This run uses the ASAP7 PDK with modified .lib files. The gates' delay, capacitance and power values were changed, so the results differ from those of the original ASAP7. The other PDK files (.lef, .gds, wire RC) are unchanged.

## config.mk

```make
export PLATFORM = asap7
export DESIGN_NAME = dm_access_ctrl_flat
export DESIGN_NICKNAME = d
export VERILOG_FILES = /design/src/rtl/dm_req_if.sv /design/src/rtl/dm_access_ctrl.sv /design/src/flat_wrapper.sv
export SDC_FILE = /design/constraint.sdc
export NUM_CORES = 1
export LEC_CHECK = 0
export BUFFER_PORTS_ARGS = -buffer_cell BUFx2_ASAP7_75t_R
export CAP_MARGIN = 10
export CORE_AREA = 1 1 14.9 15.1
export CORNER = TC
export DETAILED_ROUTE_END_ITERATION = 8
export DIE_AREA = 0 0 15.9 16.1
export GPL_TIMING_DRIVEN = 0
export PLACE_DENSITY = 0.78
export RECOVER_POWER = 100
export SLEW_MARGIN = 20
export SYNTH_ARGS = -nofsm -noshare
export SYNTH_HDL_FRONTEND = slang
export SYNTH_SLANG_ARGS = --single-unit
export TC_NLDM_LIB_FILES = /design/modified/asap7sc7p5t_AO_RVT_TT_nldm_211120.lib /design/modified/asap7sc7p5t_INVBUF_RVT_TT_nldm_220122.lib /design/modified/asap7sc7p5t_OA_RVT_TT_nldm_211120.lib /design/modified/asap7sc7p5t_SIMPLE_RVT_TT_nldm_211120.lib /design/modified/asap7sc7p5t_SEQ_RVT_TT_nldm_220123.lib
```

## constraint.sdc

```tcl
# times in ps, capacitances in fF
create_clock -name clk -period 615 [get_ports clk]
set_input_delay 92.25 -clock clk [delete_from_list [all_inputs] [get_ports clk]]
set_output_delay 92.25 -clock clk [all_outputs]
set_load 1 [all_outputs]
```

## src/rtl/dm_req_if.sv

```systemverilog
// Request/response handshake between the MEM stage and the
// data-memory access controller.
interface dm_req_if;
  logic        req_valid;
  logic        req_ready;
  logic        req_we;
  logic [1:0]  req_size;
  logic        req_unsigned;
  logic [31:0] req_addr;
  logic [31:0] req_wdata;
  logic        resp_valid;
  logic        resp_err;
  logic [31:0] resp_rdata;

  modport master (
    output req_valid,
    input  req_ready,
    output req_we,
    output req_size,
    output req_unsigned,
    output req_addr,
    output req_wdata,
    input  resp_valid,
    input  resp_err,
    input  resp_rdata
  );

  modport slave (
    input  req_valid,
    output req_ready,
    input  req_we,
    input  req_size,
    input  req_unsigned,
    input  req_addr,
    input  req_wdata,
    output resp_valid,
    output resp_err,
    output resp_rdata
  );
endinterface

```

## src/rtl/dm_access_ctrl.sv

```systemverilog
// Data-memory access controller: byte/half/word loads and stores,
// read-modify-write for sub-word stores, misalignment trap.
module dm_access_ctrl #(
  parameter int AW = 10
) (
  input  logic          clk,
  input  logic          rst_n,
  dm_req_if.slave       bus,
  output logic [AW-1:0] dm_addr,
  output logic [31:0]   dm_din,
  output logic          dm_we,
  output logic          dm_re,
  input  logic [31:0]   dm_dout
);

  typedef enum logic [2:0] {
    IDLE,
    LD_WAIT,
    LD_CAP,
    RMW_WAIT,
    RMW_MERGE,
    ST_ACK,
    ERR
  } state_t;

  state_t state, state_d;

  logic [1:0]    size_q, size_d;
  logic [1:0]    off_q, off_d;
  logic          uns_q, uns_d;
  logic [15:0]   wdata_q, wdata_d;
  logic [AW-1:0] addr_d;
  logic [31:0]   din_d;
  logic          we_d, re_d;
  logic          rv_d, err_d;
  logic [31:0]   rd_d;
  logic [31:0]   ext;
  logic [31:0]   merged;
  logic [7:0]    lane_b;
  logic [15:0]   lane_h;
  logic          misal;
  logic          is_ld;
  logic          is_wst;
  logic          is_sst;
  logic          unused_addr;

  assign unused_addr = ^bus.req_addr[31:AW+2];
  assign bus.req_ready = (state == IDLE);

  assign misal =
    (bus.req_size == 2'b01 && bus.req_addr[0]) ||
    (bus.req_size[1] && bus.req_addr[1:0] != 2'b00);
  assign is_ld  = !misal && !bus.req_we;
  assign is_wst = !misal && bus.req_we && bus.req_size[1];
  assign is_sst = !misal && bus.req_we && !bus.req_size[1];

  // Lane extraction for loads and lane merge for sub-word stores
  always_comb begin
    lane_b = dm_dout[{off_q, 3'b000} +: 8];
    lane_h = off_q[1] ? dm_dout[31:16] : dm_dout[15:0];
    ext    = dm_dout;
    merged = dm_dout;
    unique case (1'b1)
      size_q == 2'b00: begin
        ext = {{24{~uns_q & lane_b[7]}}, lane_b};
        merged[{off_q, 3'b000} +: 8] = wdata_q[7:0];
      end
      size_q == 2'b01: begin
        ext = {{16{~uns_q & lane_h[15]}}, lane_h};
        merged[{off_q[1], 4'b0000} +: 16] = wdata_q;
      end
      size_q[1]: begin
        ext = dm_dout;
      end
    endcase
  end

  // Next-state and next registered-output logic
  always_comb begin
    state_d = state;
    addr_d  = dm_addr;
    din_d   = dm_din;
    we_d    = 1'b0;
    re_d    = 1'b0;
    rv_d    = 1'b0;
    err_d   = 1'b0;
    rd_d    = bus.resp_rdata;
    size_d  = size_q;
    off_d   = off_q;
    uns_d   = uns_q;
    wdata_d = wdata_q;
    unique case (state)
      IDLE: begin
        if (bus.req_valid) begin
          unique case (1'b1)
            misal: state_d = ERR;
            is_ld: begin
              addr_d  = bus.req_addr[AW+1:2];
              size_d  = bus.req_size;
              off_d   = bus.req_addr[1:0];
              uns_d   = bus.req_unsigned;
              re_d    = 1'b1;
              state_d = LD_WAIT;
            end
            is_wst: begin
              addr_d  = bus.req_addr[AW+1:2];
              din_d   = bus.req_wdata;
              we_d    = 1'b1;
              state_d = ST_ACK;
            end
            is_sst: begin
              addr_d  = bus.req_addr[AW+1:2];
              size_d  = bus.req_size;
              off_d   = bus.req_addr[1:0];
              wdata_d = bus.req_wdata[15:0];
              re_d    = 1'b1;
              state_d = RMW_WAIT;
            end
          endcase
        end
      end
      LD_WAIT:   state_d = LD_CAP;
      LD_CAP: begin
        rd_d    = ext;
        rv_d    = 1'b1;
        state_d = IDLE;
      end
      RMW_WAIT:  state_d = RMW_MERGE;
      RMW_MERGE: begin
        din_d   = merged;
        we_d    = 1'b1;
        state_d = ST_ACK;
      end
      ST_ACK: begin
        rv_d    = 1'b1;
        rd_d    = '0;
        state_d = IDLE;
      end
      ERR: begin
        rv_d    = 1'b1;
        err_d   = 1'b1;
        rd_d    = '0;
        state_d = IDLE;
      end
      default: state_d = IDLE;
    endcase
  end

  // State register
  always_ff @(posedge clk or negedge rst_n) begin
    if (!rst_n) state <= IDLE;
    else        state <= state_d;
  end

  // Registered memory strobes, response and latched request fields
  always_ff @(posedge clk or negedge rst_n) begin
    if (!rst_n) begin
      dm_addr        <= '0;
      dm_din         <= '0;
      dm_we          <= 1'b0;
      dm_re          <= 1'b0;
      bus.resp_valid <= 1'b0;
      bus.resp_err   <= 1'b0;
      bus.resp_rdata <= '0;
      size_q         <= '0;
      off_q          <= '0;
      uns_q          <= 1'b0;
      wdata_q        <= '0;
    end else begin
      dm_addr        <= addr_d;
      dm_din         <= din_d;
      dm_we          <= we_d;
      dm_re          <= re_d;
      bus.resp_valid <= rv_d;
      bus.resp_err   <= err_d;
      bus.resp_rdata <= rd_d;
      size_q         <= size_d;
      off_q          <= off_d;
      uns_q          <= uns_d;
      wdata_q        <= wdata_d;
    end
  end

endmodule
```

## src/flat_wrapper.sv

```systemverilog
// flat-port wrapper written by rule: the top's interface ports become plain ports
module dm_access_ctrl_flat 
#(
  parameter int AW = 10
)
  (clk, rst_n, dm_addr, dm_din, dm_we, dm_re, dm_dout, bus_req_valid, bus_req_ready, bus_req_we, bus_req_size, bus_req_unsigned, bus_req_addr, bus_req_wdata, bus_resp_valid, bus_resp_err, bus_resp_rdata);
  dm_req_if bus_i ();
  input  logic clk;
  input  logic rst_n;
  output logic [AW-1:0] dm_addr;
  output logic [31:0] dm_din;
  output logic dm_we;
  output logic dm_re;
  input  logic [31:0] dm_dout;
  input wire logic [$bits(bus_i.req_valid)-1:0] bus_req_valid;
  output wire logic [$bits(bus_i.req_ready)-1:0] bus_req_ready;
  input wire logic [$bits(bus_i.req_we)-1:0] bus_req_we;
  input wire logic [$bits(bus_i.req_size)-1:0] bus_req_size;
  input wire logic [$bits(bus_i.req_unsigned)-1:0] bus_req_unsigned;
  input wire logic [$bits(bus_i.req_addr)-1:0] bus_req_addr;
  input wire logic [$bits(bus_i.req_wdata)-1:0] bus_req_wdata;
  output wire logic [$bits(bus_i.resp_valid)-1:0] bus_resp_valid;
  output wire logic [$bits(bus_i.resp_err)-1:0] bus_resp_err;
  output wire logic [$bits(bus_i.resp_rdata)-1:0] bus_resp_rdata;
  assign bus_i.req_valid = bus_req_valid;
  assign bus_req_ready = bus_i.req_ready;
  assign bus_i.req_we = bus_req_we;
  assign bus_i.req_size = bus_req_size;
  assign bus_i.req_unsigned = bus_req_unsigned;
  assign bus_i.req_addr = bus_req_addr;
  assign bus_i.req_wdata = bus_req_wdata;
  assign bus_resp_valid = bus_i.resp_valid;
  assign bus_resp_err = bus_i.resp_err;
  assign bus_resp_rdata = bus_i.resp_rdata;
  dm_access_ctrl #(.AW(AW)) u_core (.clk(clk), .rst_n(rst_n), .bus(bus_i), .dm_addr(dm_addr), .dm_din(dm_din), .dm_we(dm_we), .dm_re(dm_re), .dm_dout(dm_dout));
endmodule
```

## asap7_excerpts/config.mk

```make
# From asap7/config.mk (excerpt)
# A value set with ?= is a default, which the design's own settings replace.
export DONT_USE_CELLS          = *x1p*_ASAP7* *xp*_ASAP7*
export DONT_USE_CELLS          += SDF* ICG*
export IO_PLACER_H             ?= M4
export IO_PLACER_V             ?= M5
export MIN_ROUTING_LAYER       ?= M2
export MIN_CLK_ROUTING_LAYER   ?= M4
export MAX_ROUTING_LAYER       ?= M7
```

## asap7_excerpts/tech.lef

```lef
# From asap7/lef/asap7_tech_1x_201209.lef (excerpt)
LAYER M2
  TYPE ROUTING ;
  DIRECTION HORIZONTAL ;
  WIDTH 0.018 ;
  PITCH 0.045 0.036 ;
END M2
LAYER M3
  TYPE ROUTING ;
  DIRECTION VERTICAL ;
  PITCH 0.036 ;
  WIDTH 0.018 ;
END M3
LAYER M4
  TYPE ROUTING ;
  DIRECTION HORIZONTAL ;
  PITCH 0.048 ;
  WIDTH 0.024 ;
END M4
LAYER M5
  TYPE ROUTING ;
  DIRECTION VERTICAL ;
  PITCH 0.048 ;
  WIDTH 0.024 ;
END M5
LAYER M6
  TYPE ROUTING ;
  DIRECTION HORIZONTAL ;
  PITCH 0.064 ;
  WIDTH 0.032 ;
END M6
LAYER M7
  TYPE ROUTING ;
  DIRECTION VERTICAL ;
  PITCH 0.064 ;
  WIDTH 0.032 ;
  TYPE ROUTING ;
  DIRECTION VERTICAL ;
END M7
# From asap7/lef/asap7sc7p5t_28_R_1x_220121a.lef (excerpt)
SITE asap7sc7p5t
  CLASS CORE ;
  SIZE 0.054 BY 0.270 ;
END asap7sc7p5t
```

## asap7_excerpts/setRC.tcl

```tcl
# From asap7/setRC.tcl (excerpt)
# kohm/um and fF/um, for estimates until the routed wires are extracted.
set_layer_rc -layer M2 -resistance 4.62311E-02 -capacitance 1.84542E-01
set_layer_rc -layer M3 -resistance 3.63251E-02 -capacitance 1.53955E-01
set_layer_rc -layer M4 -resistance 2.03083E-02 -capacitance 1.89434E-01
set_layer_rc -layer M5 -resistance 1.93005E-02 -capacitance 1.71593E-01
set_layer_rc -layer M6 -resistance 1.18619E-02 -capacitance 1.76146E-01
set_layer_rc -layer M7 -resistance 1.25311E-02 -capacitance 1.47030E-01
set_wire_rc -signal -resistance 3.23151E-02 -capacitance 1.73323E-01
set_wire_rc -clock -resistance 5.13971E-02 -capacitance 1.44549E-01
```

## asap7_excerpts/modified/cells.lib

```liberty
/* modified .lib (not the original values) */
/* Excerpt of the modified library that the flow read. Cells: for some kinds of gate, the type with
   the most total area after synthesis of the first run. It also covers part of the worst setup path
   after synthesis of the first run. Some of that path's arcs have their delay table, with only the
   index points near the path's slews and loads. Where several tables fit an arc's edges, the
   slowest sets its delay; tables that set no delay on this path are left out. The other tables are
   samples, cut to their first index points. Units and nominal conditions, the same in each file,
   are given once. Everything else is left out. */
/* /design/modified/asap7sc7p5t_AO_RVT_TT_nldm_211120.lib (modified) */
library (asap7sc7p5t_AO_RVT_TT_nldm_211120) {
  delay_model : table_lookup;
  capacitive_load_unit (1,ff);
  leakage_power_unit : "1pW";
  time_unit : "1ps";
  voltage_unit : "1V";
  nom_voltage : 0.7;
  lu_table_template (delay_template_7x7_x1) {
    variable_1 : input_net_transition;
    variable_2 : total_output_net_capacitance;
  }
  power_lut_template (power_template_7x7_x1) {
    variable_1 : input_transition_time;
    variable_2 : total_output_net_capacitance;
  }
  cell (AO21x1_ASAP7_75t_R) {
    area : 0.08748;
    leakage_power () {
      value : 166.226;
    }
    pin (Y) {
      direction : output;
      function : "(A1 * A2) + (B)";
      max_capacitance : 46.08;
      timing () {
        related_pin : "A1";
        timing_sense : positive_unate;
        timing_type : combinational;
        cell_rise (delay_template_7x7_x1) {
          index_1 ("5, 10");
          index_2 ("0.72, 1.44");
          values ( \
            "19.3528, 23.1512", \
            "20.6387, 24.4353" \
          );
        }
      }
      internal_power () {
        related_pin : "B";
        when : "(!A1 * !A2)";
        rise_power (power_template_7x7_x1) {
          index_1 ("5, 10, 20");
          index_2 ("0.72, 1.44, 2.88");
          values ( \
            "0.0808576, 0.0841008, 0.086756", \
            "0.0775296, 0.0805896, 0.0833424", \
            "0.0742688, 0.0768478, 0.0803216" \
          );
        }
      }
    }
    pin (A1) {
      direction : input;
      capacitance : 0.572706;
      rise_capacitance : 0.572706;
      fall_capacitance : 0.563903;
    }
    pin (A2) {
      direction : input;
      capacitance : 0.587121;
      rise_capacitance : 0.587121;
      fall_capacitance : 0.586698;
    }
    pin (B) {
      direction : input;
      capacitance : 0.587859;
      rise_capacitance : 0.581445;
      fall_capacitance : 0.587859;
    }
  }
}
/* /design/modified/asap7sc7p5t_INVBUF_RVT_TT_nldm_220122.lib (modified) */
library (asap7sc7p5t_INVBUF_RVT_TT_nldm_211120) {
  lu_table_template (delay_template_7x7_x1) {
    variable_1 : input_net_transition;
    variable_2 : total_output_net_capacitance;
  }
  cell (BUFx2_ASAP7_75t_R) {
    area : 0.0729;
    leakage_power () {
      value : 297.409;
    }
    pin (Y) {
      direction : output;
      function : "A";
      max_capacitance : 92.16;
    }
    pin (A) {
      direction : input;
      capacitance : 0.438109;
      rise_capacitance : 0.438109;
      fall_capacitance : 0.438069;
    }
  }
  cell (BUFx6f_ASAP7_75t_R) {
    area : 0.1458;
    pin (Y) {
      direction : output;
      function : "A";
      max_capacitance : 184.32;
      timing () {
        related_pin : "A";
        timing_sense : positive_unate;
        timing_type : combinational;
        cell_fall (delay_template_7x7_x1) {
          index_1 ("5, 10, 20, 40");
          index_2 ("2.88, 5.76, 11.52, 23.04");
          values ( \
            "19.3441, 22.0872, 26.6742, 34.8619", \
            "21.5767, 24.3222, 28.9184, 37.1186", \
            "25.9377, 28.6443, 33.241, 41.4217", \
            "33.2739, 36.1148, 40.8712, 49.119" \
          );
        }
      }
    }
    pin (A) {
      direction : input;
      capacitance : 0.986353;
      rise_capacitance : 0.985386;
      fall_capacitance : 0.986353;
    }
  }
  cell (INVx1_ASAP7_75t_R) {
    area : 0.04374;
    leakage_power () {
      value : 135.059;
    }
    pin (Y) {
      direction : output;
      function : "!A";
      max_capacitance : 46.08;
      timing () {
        related_pin : "A";
        timing_sense : negative_unate;
        timing_type : combinational;
        cell_rise (delay_template_7x7_x1) {
          index_1 ("5, 10, 20");
          index_2 ("0.72, 1.44, 2.88");
          values ( \
            "8.42672, 12.0063, 19.0021", \
            "10.6132, 14.1714, 21.1217", \
            "14.1437, 18.6277, 25.8208" \
          );
        }
      }
    }
    pin (A) {
      direction : input;
      capacitance : 0.613729;
      rise_capacitance : 0.613729;
      fall_capacitance : 0.613451;
    }
  }
}
/* /design/modified/asap7sc7p5t_OA_RVT_TT_nldm_211120.lib (modified) */
library (asap7sc7p5t_OA_RVT_TT_nldm_211120) {
  lu_table_template (delay_template_7x7_x1) {
    variable_1 : input_net_transition;
    variable_2 : total_output_net_capacitance;
  }
  power_lut_template (power_template_7x7_x1) {
    variable_1 : input_transition_time;
    variable_2 : total_output_net_capacitance;
  }
  cell (OA21x2_ASAP7_75t_R) {
    area : 0.10206;
    leakage_power () {
      value : 471.228;
    }
    pin (Y) {
      direction : output;
      function : "(A1 * B) + (A2 * B)";
      max_capacitance : 92.16;
      timing () {
        related_pin : "A1";
        timing_sense : positive_unate;
        timing_type : combinational;
        cell_fall (delay_template_7x7_x1) {
          index_1 ("5, 10, 20, 40");
          index_2 ("1.44, 2.88");
          values ( \
            "31.494, 36.0962", \
            "33.1542, 37.7436", \
            "36.4853, 41.0693", \
            "42.5552, 47.171" \
          );
        }
      }
      timing () {
        related_pin : "B";
        timing_sense : positive_unate;
        timing_type : combinational;
        when : "(A1 * !A2)";
        cell_rise (delay_template_7x7_x1) {
          index_1 ("20, 40, 80");
          index_2 ("1.44, 2.88");
          values ( \
            "33.3068, 38.1513", \
            "38.6697, 43.5731", \
            "46.7184, 51.7552" \
          );
        }
      }
      internal_power () {
        related_pin : "B";
        when : "(!A1 * A2)";
        rise_power (power_template_7x7_x1) {
          index_1 ("5, 10, 20");
          index_2 ("1.44, 2.88, 5.76");
          values ( \
            "0.140738, 0.147539, 0.15444", \
            "0.137738, 0.144334, 0.151411", \
            "0.134347, 0.137401, 0.145087" \
          );
        }
      }
    }
    pin (A1) {
      direction : input;
      capacitance : 0.549137;
      rise_capacitance : 0.541674;
      fall_capacitance : 0.549137;
    }
    pin (A2) {
      direction : input;
      capacitance : 0.579042;
      rise_capacitance : 0.578085;
      fall_capacitance : 0.579042;
    }
    pin (B) {
      direction : input;
      capacitance : 0.566927;
      rise_capacitance : 0.566927;
      fall_capacitance : 0.55946;
    }
  }
}
/* /design/modified/asap7sc7p5t_SIMPLE_RVT_TT_nldm_211120.lib (modified) */
library (asap7sc7p5t_SIMPLE_RVT_TT_nldm_211120) {
  lu_table_template (delay_template_7x7_x1) {
    variable_1 : input_net_transition;
    variable_2 : total_output_net_capacitance;
  }
  cell (AND3x1_ASAP7_75t_R) {
    area : 0.08748;
    leakage_power () {
      value : 246.862;
    }
    pin (Y) {
      direction : output;
      function : "(A * B * C)";
      max_capacitance : 46.08;
      timing () {
        related_pin : "A";
        timing_sense : positive_unate;
        timing_type : combinational;
        cell_rise (delay_template_7x7_x1) {
          index_1 ("5, 10, 20");
          index_2 ("0.72, 1.44, 2.88");
          values ( \
            "26.2838, 30.8227, 38.585", \
            "27.8388, 32.4344, 40.1076", \
            "31.2781, 35.7416, 43.4904" \
          );
        }
      }
    }
    pin (A) {
      direction : input;
      capacitance : 0.57796;
      rise_capacitance : 0.57732;
      fall_capacitance : 0.57796;
    }
    pin (B) {
      direction : input;
      capacitance : 0.541955;
      rise_capacitance : 0.541955;
      fall_capacitance : 0.530279;
    }
    pin (C) {
      direction : input;
      capacitance : 0.541244;
      rise_capacitance : 0.541244;
      fall_capacitance : 0.528491;
    }
  }
  cell (NAND2x1_ASAP7_75t_R) {
    area : 0.08748;
    leakage_power () {
      value : 224.439;
    }
    pin (Y) {
      direction : output;
      function : "(!A) + (!B)";
      max_capacitance : 46.08;
      timing () {
        related_pin : "B";
        timing_sense : negative_unate;
        timing_type : combinational;
        cell_rise (delay_template_7x7_x1) {
          index_1 ("10, 20");
          index_2 ("0.72, 1.44, 2.88");
          values ( \
            "13.6171, 17.6459, 25.5167", \
            "17.8333, 22.4851, 30.353" \
          );
        }
      }
    }
    pin (A) {
      direction : input;
      capacitance : 0.92087;
      rise_capacitance : 0.92087;
      fall_capacitance : 0.887193;
    }
    pin (B) {
      direction : input;
      capacitance : 0.921008;
      rise_capacitance : 0.919624;
      fall_capacitance : 0.921008;
    }
  }
  cell (NOR2x1_ASAP7_75t_R) {
    area : 0.08748;
    leakage_power () {
      value : 103.399;
    }
    pin (Y) {
      direction : output;
      function : "(!A * !B)";
      max_capacitance : 46.08;
      timing () {
        related_pin : "A";
        timing_sense : negative_unate;
        timing_type : combinational;
        cell_rise (delay_template_7x7_x1) {
          index_1 ("5, 10, 20");
          index_2 ("0.72, 1.44");
          values ( \
            "11.965, 15.582", \
            "13.9035, 17.549", \
            "16.9811, 21.0377" \
          );
        }
      }
    }
    pin (A) {
      direction : input;
      capacitance : 1.07146;
      rise_capacitance : 1.03121;
      fall_capacitance : 1.07146;
    }
    pin (B) {
      direction : input;
      capacitance : 1.08838;
      rise_capacitance : 1.08838;
      fall_capacitance : 1.08574;
    }
  }
  cell (OR3x1_ASAP7_75t_R) {
    area : 0.08748;
    leakage_power () {
      value : 136.325;
    }
    pin (Y) {
      direction : output;
      function : "(A) + (B) + (C)";
      max_capacitance : 46.08;
    }
    pin (A) {
      direction : input;
      capacitance : 0.680235;
      rise_capacitance : 0.680235;
      fall_capacitance : 0.677824;
    }
    pin (B) {
      direction : input;
      capacitance : 0.636021;
      rise_capacitance : 0.623004;
      fall_capacitance : 0.636021;
    }
    pin (C) {
      direction : input;
      capacitance : 0.63635;
      rise_capacitance : 0.622119;
      fall_capacitance : 0.63635;
    }
  }
  cell (OR3x2_ASAP7_75t_R) {
    area : 0.10206;
    pin (Y) {
      direction : output;
      function : "(A) + (B) + (C)";
      max_capacitance : 92.16;
      timing () {
        related_pin : "C";
        timing_sense : positive_unate;
        timing_type : combinational;
        cell_fall (delay_template_7x7_x1) {
          index_1 ("5, 10, 20, 40");
          index_2 ("2.88, 5.76, 11.52");
          values ( \
            "31.3502, 36.6392, 45.4838", \
            "32.258, 37.5346, 46.3899", \
            "33.879, 39.1823, 48.0297", \
            "36.9836, 42.2744, 51.0749" \
          );
        }
      }
    }
    pin (A) {
      direction : input;
      capacitance : 0.680179;
      rise_capacitance : 0.680179;
      fall_capacitance : 0.679325;
    }
    pin (B) {
      direction : input;
      capacitance : 0.633779;
      rise_capacitance : 0.620702;
      fall_capacitance : 0.633779;
    }
    pin (C) {
      direction : input;
      capacitance : 0.66754;
      rise_capacitance : 0.654229;
      fall_capacitance : 0.66754;
    }
  }
  cell (OR5x1_ASAP7_75t_R) {
    area : 0.11664;
    pin (Y) {
      direction : output;
      function : "(A) + (B) + (C) + (D) + (E)";
      max_capacitance : 46.08;
      timing () {
        related_pin : "E";
        timing_sense : positive_unate;
        timing_type : combinational;
        cell_fall (delay_template_7x7_x1) {
          index_1 ("10, 20");
          index_2 ("0.72, 1.44");
          values ( \
            "37.2241, 40.8408", \
            "38.7318, 42.3527" \
          );
        }
      }
    }
    pin (A) {
      direction : input;
      capacitance : 0.59416;
      rise_capacitance : 0.59416;
      fall_capacitance : 0.592592;
    }
    pin (B) {
      direction : input;
      capacitance : 0.540117;
      rise_capacitance : 0.526879;
      fall_capacitance : 0.540117;
    }
    pin (C) {
      direction : input;
      capacitance : 0.538207;
      rise_capacitance : 0.52459;
      fall_capacitance : 0.538207;
    }
    pin (D) {
      direction : input;
      capacitance : 0.538931;
      rise_capacitance : 0.525597;
      fall_capacitance : 0.538931;
    }
    pin (E) {
      direction : input;
      capacitance : 0.581836;
      rise_capacitance : 0.567535;
      fall_capacitance : 0.581836;
    }
  }
  cell (TIEHIx1_ASAP7_75t_R) {
    area : 0.04374;
    leakage_power () {
      value : 1.18372;
    }
    pin (H) {
      direction : output;
      function : "1";
    }
  }
}
/* /design/modified/asap7sc7p5t_SEQ_RVT_TT_nldm_220123.lib (modified) */
library (asap7sc7p5t_SEQ_RVT_TT_nldm_220123) {
  lu_table_template (delay_template_7x7) {
    variable_1 : input_net_transition;
    variable_2 : total_output_net_capacitance;
  }
  power_lut_template (passive_power_template_7x1) {
    variable_1 : input_transition_time;
  }
  cell (DFFASRHQNx1_ASAP7_75t_R) {
    area : 0.37908;
    leakage_power () {
      value : 770.442;
    }
    pin (QN) {
      direction : output;
      function : "IQN";
      max_capacitance : 46.08;
      timing () {
        related_pin : "CLK";
        timing_sense : non_unate;
        timing_type : rising_edge;
        cell_rise (delay_template_7x7) {
          index_1 ("5, 10");
          index_2 ("0.72, 1.44");
          values ( \
            "38.9774, 42.9192", \
            "40.2881, 44.2287" \
          );
        }
      }
    }
    pin (CLK) {
      direction : input;
      capacitance : 0.467528;
      rise_capacitance : 0.467528;
      fall_capacitance : 0.465707;
      internal_power () {
        when : "(!D * !RESETN * !SETN * !QN)";
        rise_power (passive_power_template_7x1) {
          index_1 ("5, 10, 20");
          values ( \
            "0.152198, 0.150542, 0.14776" \
          );
        }
      }
    }
    pin (D) {
      direction : input;
      capacitance : 0.567296;
      rise_capacitance : 0.567296;
      fall_capacitance : 0.564343;
    }
    pin (RESETN) {
      direction : input;
      capacitance : 0.747188;
      rise_capacitance : 0.747188;
      fall_capacitance : 0.744697;
    }
    pin (SETN) {
      direction : input;
      capacitance : 1.09024;
      rise_capacitance : 1.08801;
      fall_capacitance : 1.09024;
    }
    ff (IQN,IQNN) {
      clear : "!SETN";
      clocked_on : "CLK";
      next_state : "!D";
      preset : "!RESETN";
    }
  }
}
```

Results with the modified .lib:
# Use of the excerpt's cells after synthesis of the first run
# synth_cells_by_type
cell_type	n	total_area_um2
DFFASRHQNx1	102	38.666
AO21x1	66	5.774
OA21x2	52	5.307
INVx1	118	5.161
NAND2x1	52	4.549
BUFx2	35	2.552
AND3x1	28	2.449
NOR2x1	23	2.012
OR3x1	18	1.575
BUFx6f	7	1.021
OR5x1	1	0.117
OR3x2	1	0.102
TIEHIx1	1	0.044
other types (24)	193	24.596
total	697	93.924

# Worst setup path after synthesis of the first run, arc by arc
# No wires, ideal clock.
# synth_launch
path_kind	input to register
input_arrival_ps	92.2
# synth_arcs
cell_type	pins	edge_in_out	input_slew_ps	load_fF	arc_delay_ps
BUFx6f	A->Y	fall->fall	0.0	5.53	19.6
OA21x2	A1->Y	fall->fall	13.4	1.18	33.5
OR5x1	E->Y	fall->fall	13.8	0.52	36.8
BUFx3	A->Y	fall->fall	11.8	4.72	28.8
OR3x2	C->Y	fall->fall	18.6	4.33	36.3
BUFx6f	A->Y	fall->fall	19.5	9.21	31.2
NAND2x1	B->Y	fall->rise	18.6	0.57	16.3
OA21x2	B->Y	rise->rise	23.0	0.57	31.2
# synth_path_end
arrival_ps	325.9
required_ps	599.4
path_slack_ps	273.5

Results with the modified .lib:
==> impl_metrics.toml, run 1 <==
[routing]
vias = 7986
wirelength_um = 2500
vias_per_cell = 7.42
drtAntennaViolNets = 0
wl_per_cell_um = 2.32
drtIter0Drc = 219
dr.pass1.iters = 4
drc = 0

[timing]
fin_setup_tns_ps = 0
post-route-period-util = 0.624
tightest_slew_ps = 230
relSlewSlack = 0.280
finalMaxSlewViolations = 0
timing_hold_violations_final = 0
whs_ps = 36.4
period_needed_ps = 384
rsz0062_at_grt = "false"
setup_viol = 0
skew_ps = 6.48
max_freq_mhz = 2600

[floorplanning]
num_io_pins = 182
rows = 51
fp.coreArea_um2 = 190
initial_utilization = 0.493
fp.dieH_um = 16.1
die_w_um = 15.9
dieArea_um2 = 256

[cts]
path_clk_slew_ps = 38
ctsHoldBuffers = 0
cts_tree = "done"
clock_latency_ps = 82
cts_setup_buffers = 0
cts_sinks = 102
clock_path_buffers = 2
cts_buffers = 9
cts-root-buf = "BUFx4"
ctsResizeCount = 0
htree_levels = 3

[grt]
grt-ovfl-total = 0
gr-usage-all-layers = 0.118
grt_pass1_wl_um = 3780
grt_pass1_vias = 7096
grt_max_degree = 40

[synthesis]
synth_cell_types = 37
synth_warnings = 1
avgSynthCellArea_um2 = 0.135
ys_ff_latch = 102
ys_top_cells_by_count = "INVx1 (118), DFFASRHQNx1 (102), AO21x1 (66)"
synth_top_area_cell = "DFFASRHQNx1"
yosys.area.top_type_share = 0.412
yosysSeqAreaShare = 0.412
synth-main-ff-cell = "DFFASRHQNx1"
syn_area_um2 = 93.9
async_flop_share = 1.00
synth_area_leaders = "DFFASRHQNx1 (41%), AO21x1 (6.1%), AO221x1 (5.7%)"
yosysMostFrequentCell = "INVx1"
syn-instance-count = 697

[setup_path]
cp.arrival_ps = 461
timing.rr.start = "u_core.off_q[1]"
endpoint_kind = "flip-flop"
required_ps = 692
r2r_end = "u_core.dm_din[5]"
r2r_slack_ps = 231
reg2reg_depth = 8
crit_type = "flip-flop to flip-flop"
path_max_fanout = 10
start_kind = "flip-flop"

[cells_and_area]
multi_input_area_um2 = 44.7
regArea_um2 = 38.7
fin_nets = 1073
fillers = 1101
syn_to_final_growth_pct = 21.5
antennaDiodeCount = 0
drive_gt1_frac = 0.376

[run]
cap_violations = 0

[placed_design]
hpwlAfterDp_um = 1980
gp_congestion = 0.615
io_buffers = 159

[worst_hold_path]
hold_end = "u_core.uns_q"
holdPathStages = 2
hp-class = "input pin to flip-flop"
min_from = "bus_req_unsigned"

[power]
power_density_nw_per_um2 = 8670
peakVddDrop_v = 0.00232
p_leak_nw = 169

[status]
status = "finished, final reports clean"
[cell usage in the layout, fill, tap and decap left out, drive strengths merged, types with 13 or more instances in the layout]
cell type,synthesis,layout
BUF,56,231
AO222,15,15
AND3,29,29
AND2,24,24
DFFASRHQN,102,102
AO22,15,15
INV,120,122
AO221,47,47
OR3,19,19
OA211,26,26
OAI21,13,13
AO21,66,66
NAND2,53,53
TIEHI,1,102
NOR2,24,24
OA21,52,52
[how the worst max path moves through the flow]
stage | slack, ps | end | from
6_report | 231 | u_core.dm_din[5] | u_core.off_q[1]
5_1_grt | 220 | u_core.dm_din[5] | u_core.off_q[1]
4_1_cts | 252 | u_core.bus.resp_rdata[30] | u_core.state[1]
3_5_place_dp | 232 | u_core.dm_din[27] | bus_req_valid
3_3_place_gp | 236 | u_core.dm_din[27] | bus_req_valid
2_1_floorplan | 274 | u_core.wdata_q[10] | bus_req_size[1]
[cell families after synthesis]
group	Yosys count	share of synthesized area
other cells	1	0.000466
buf+inv	176	0.109
flops	102	0.412
simple gates	163	0.159
compound gates	255	0.320
[flip-flops by register name, indices dropped and copies added (netlist names)]
signal,count
u_core.bus.resp_rdata,32
u_core.dm_din,32
u_core.wdata_q,16
u_core.dm_addr,10
u_core.state,3
u_core.off_q,2
u_core.size_q,2
u_core.bus.resp_err,1
u_core.bus.resp_valid,1
u_core.dm_re,1
u_core.dm_we,1
u_core.uns_q,1
[worst max-delay path: stages (launching register included)]
cell and delay, ps:
DFFASRHQNx1 44, BUFx2 40, NAND2x1 64, AO21x1 43, BUFx2 33, BUFx2 49, NAND2x1 32, OAI21x1 21
AO222x2 50
[report_power, final]
group	internal [mW]	switching, mW
logic	0.285	0.384
clock network	0.0318	0.0635
registers	0.178	0.0473
[final cells by class]
cell class              count  area share
multi-input cells         418       0.392
flip-flops and latches    102       0.339
repair buffers            161       0.103
inverters                 120      0.0464
tie cells                 102      0.0391
plain buffers              56      0.0387
well taps                 102      0.0261
clock buffers              14      0.0152
clock inverters             2     0.00128
[metal layers]
| layer | vias up | GRT usage | routed length [um] |
|---|---|---|---|
| M1 | 2897 | - | - |
| M2 | 4218 | 0.276 | 822 |
| M3 | 750 | 0.225 | 1170 |
| M4 | 121 | 0.0404 | 382 |
| M5 | 0 | 0.0397 | 127 |
| M6 | 0 | 0 | 0 |
| M7 | - | 0 | 0 |
[stage by stage]
| stage | util | instances | power, mW | setup slack [ps] | instance area [um2] |
|---|---|---|---|---|---|
| floorplan | - | 798 | 0.754 | 274 | 98.3 |
| global placement | 0.593 | 1059 | 0.894 | 236 | 113 |
| detailed placement | 0.597 | 1061 | 0.899 | 232 | 114 |
| CTS | 0.607 | 1077 | 0.994 | 252 | 115 |
| global route | 0.600 | 1077 | 1.03 | 220 | 114 |
| finish | 0.600 | 1077 | 0.990 | 231 | 114 |
Note: power is estimated with default switching activity, not from simulation.
==> run 2: changes to the inputs <==
--- a/config.mk
+++ b/config.mk
@@ -12,7 +12,7 @@
 export DETAILED_ROUTE_END_ITERATION = 8
 export DIE_AREA = 0 0 15.9 16.1
 export GPL_TIMING_DRIVEN = 0
-export PLACE_DENSITY = 0.78
+export PLACE_DENSITY = 0.81
 export RECOVER_POWER = 100
 export SLEW_MARGIN = 20
 export SYNTH_ARGS = -nofsm -noshare
==> constraint.sdc (replaced) <==
# times in ps, capacitances in fF
create_clock -name clk -period 344 [get_ports clk]
set_input_delay 51.6 -clock clk [delete_from_list [all_inputs] [get_ports clk]]
set_output_delay 51.6 -clock clk [all_outputs]
set_load 1 [all_outputs]
Results with the modified .lib:
==> run 2 against run 1 <==
Against the previous run: clock skew grew 0.086 ps; non-clock buffer count grew 25; design area rose by 2.3%; count of clock-buffer cells in the layout grew 1; register-to-register slack got worse by 230 ps; critical endpoint is now u_core.dm_din[27]; via count increased by 1.1%; worst setup slack worse by 230 ps; largest power group unchanged; worst hold slack worse by 30 ps; final cell count grew 2.3%.
==> impl_metrics.toml, run 2 (synthesis gave the netlist of run 1 again) <==
[placed_design]
io_buffers = 159
hpwlAfterDp_um = 2000
gp_congestion = 0.617
dp_slack_ps = -9.73

[routing]
drtIter0Drc = 229
wl_per_cell_um = 2.31
drtAntennaViolNets = 0
dr.pass1.iters = 5
drc = 0
wirelength_um = 2540
vias = 8075
vias_per_cell = 7.33

[floorplanning]
dieArea_um2 = 256
fp.coreArea_um2 = 190
fp.dieH_um = 16.1
rows = 51
initial_utilization = 0.493
die_w_um = 15.9
num_io_pins = 182

[timing]
rsz0062_at_grt = "false"
post-route-period-util = 0.984
skew_ps = 6.57
max_freq_mhz = 2950
tightest_slew_ps = 274
timing.final.ws_setup_ps = 5.54
timing_hold_violations_final = 0
period_needed_ps = 338
relSlewSlack = 0.143
finalMaxSlewViolations = 0
setup_viol = 0
whs_ps = 6.45

[cells_and_area]
reg_top3 = "u_core.bus.resp_rdata: 32 flops, u_core.dm_din: 32 flops, u_core.wdata_q: 16 flops"
antennaDiodeCount = 0
fin_nets = 1098
fillers = 1069
syn_to_final_growth_pct = 24.3
drive_gt1_frac = 0.394
layout_commonest_cell = "BUFx2"
layout_common_cells = "BUFx2 (223), INVx1 (118), DFFASRHQNx1 (102), TIEHIx1 (102), AO21x1 (66)"

[cts]
cts_tree = "done"
cts-root-buf = "BUFx4"
path_clk_slew_ps = 38
cts_buffers = 9
htree_levels = 3
ctsResizeCount = 0
clock_latency_ps = 82
cts_sinks = 102
clock_path_buffers = 2

[setup_path]
start_kind = "flip-flop"
cp.arrival_ps = 416
required_ps = 422
critPathLaunch = "u_core.state[0]"
endpoint_kind = "flip-flop"
crit_type = "flip-flop to flip-flop"
slowest_delay_ps = 77
crit_slowest_cell = "AND5x2"
path_max_fanout = 10
crit_chain = "BUFx6f -> AND3x1 -> AND5x2 -> NAND2x1 -> OA22x2 -> OA21x2"
timing.rr.start = "u_core.state[0]"

[power]
power_density_nw_per_um2 = 15400
peakVddDrop_v = 0.00451
p_leak_nw = 177

[grt]
grt_max_degree = 48
grt_pass1_vias = 7256
grt_pass1_wl_um = 3780
grt-ovfl-total = 0
gr-usage-all-layers = 0.119

[worst_hold_path]
hp-class = "input pin to flip-flop"
min_from = "bus_req_wdata[4]"

[run]
cap_violations = 0

[status]
status = "finished, final reports clean"
[run 2: routing by layer]
layer,vias to the layer above,track usage,wire length (um),share of wire
M7,-,0,0,0
M6,0,0,0,0
M5,2,0.0489,146,0.057
M4,120,0.0371,377,0.15
M3,745,0.229,1200,0.47
M2,4261,0.270,816,0.32
M1,2947,-,-,-
[run 2: worst max-delay path: cells and delay by family (launching register included)]
kind	cells	cell delay (ps)
buffers and inverters	1	25
flip-flops	1	48
AND/OR/NAND/NOR	3	176
AO/OA/AOI/OAI	2	82
[run 2: area by class of cell]
type / instances / area (um2) / area share
Buffer: 56 / 4.80 / 0.0411
Multi-Input combinational cell: 418 / 44.9 / 0.384
Sequential cell: 102 / 38.7 / 0.331
Tap cell: 102 / 2.97 / 0.0255
Tie cell: 102 / 4.46 / 0.0382
Timing Repair Buffer: 186 / 13.6 / 0.116
Inverter: 120 / 5.29 / 0.0453
Clock buffer: 15 / 2.01 / 0.0172
Clock inverter: 1 / 0.0875 / 0.000749
[run 2: worst paths after layout]
path / cells after the start / slack (ps) / endpoint
worst max-delay path: 6 / 6 / u_core.dm_din[27]
worst min-delay path: 2 / 6 / u_core.wdata_q[4]
worst max register to register: 6 / 6 / u_core.dm_din[27]
worst min register to register: 1 / 48 / u_core.bus.resp_rdata[7]
max in group asynchronous: 3 / 208 / u_core.uns_q
min in group asynchronous: 3 / 26 / u_core.bus.resp_rdata[8]
[run 2: timing repair]
item                       in CTS  in global routing
hold buffers                   13                 11
setup endpoints to repair      10                  0
hold endpoints to repair       21                 11
setup buffers                   1                  0
[run 2: metrics by stage]
| stage | total power, mW | cell area [um2] | setup TNS [ps] | std cells | util |
|---|---|---|---|---|---|
| after detailed placement | 1.61 | 114 | -86.9 | 1061 | 0.597 |
| final | 1.79 | 117 | 0 | 1102 | 0.613 |
| after floorplan | 1.35 | 98.3 | 0 | 798 | - |
| after global routing | 1.87 | 117 | 0 | 1102 | 0.613 |
| after global placement | 1.60 | 113 | -38.3 | 1059 | 0.593 |
| after CTS | 1.79 | 117 | 0 | 1091 | 0.613 |
[run 2: report_power, final]
group          leakage [nW]  internal [mW]  total [mW]  switching, mW
combinational           123          0.516        1.21          0.694
sequential             47.1          0.318       0.403         0.0849
clock                  6.07         0.0665       0.180          0.113
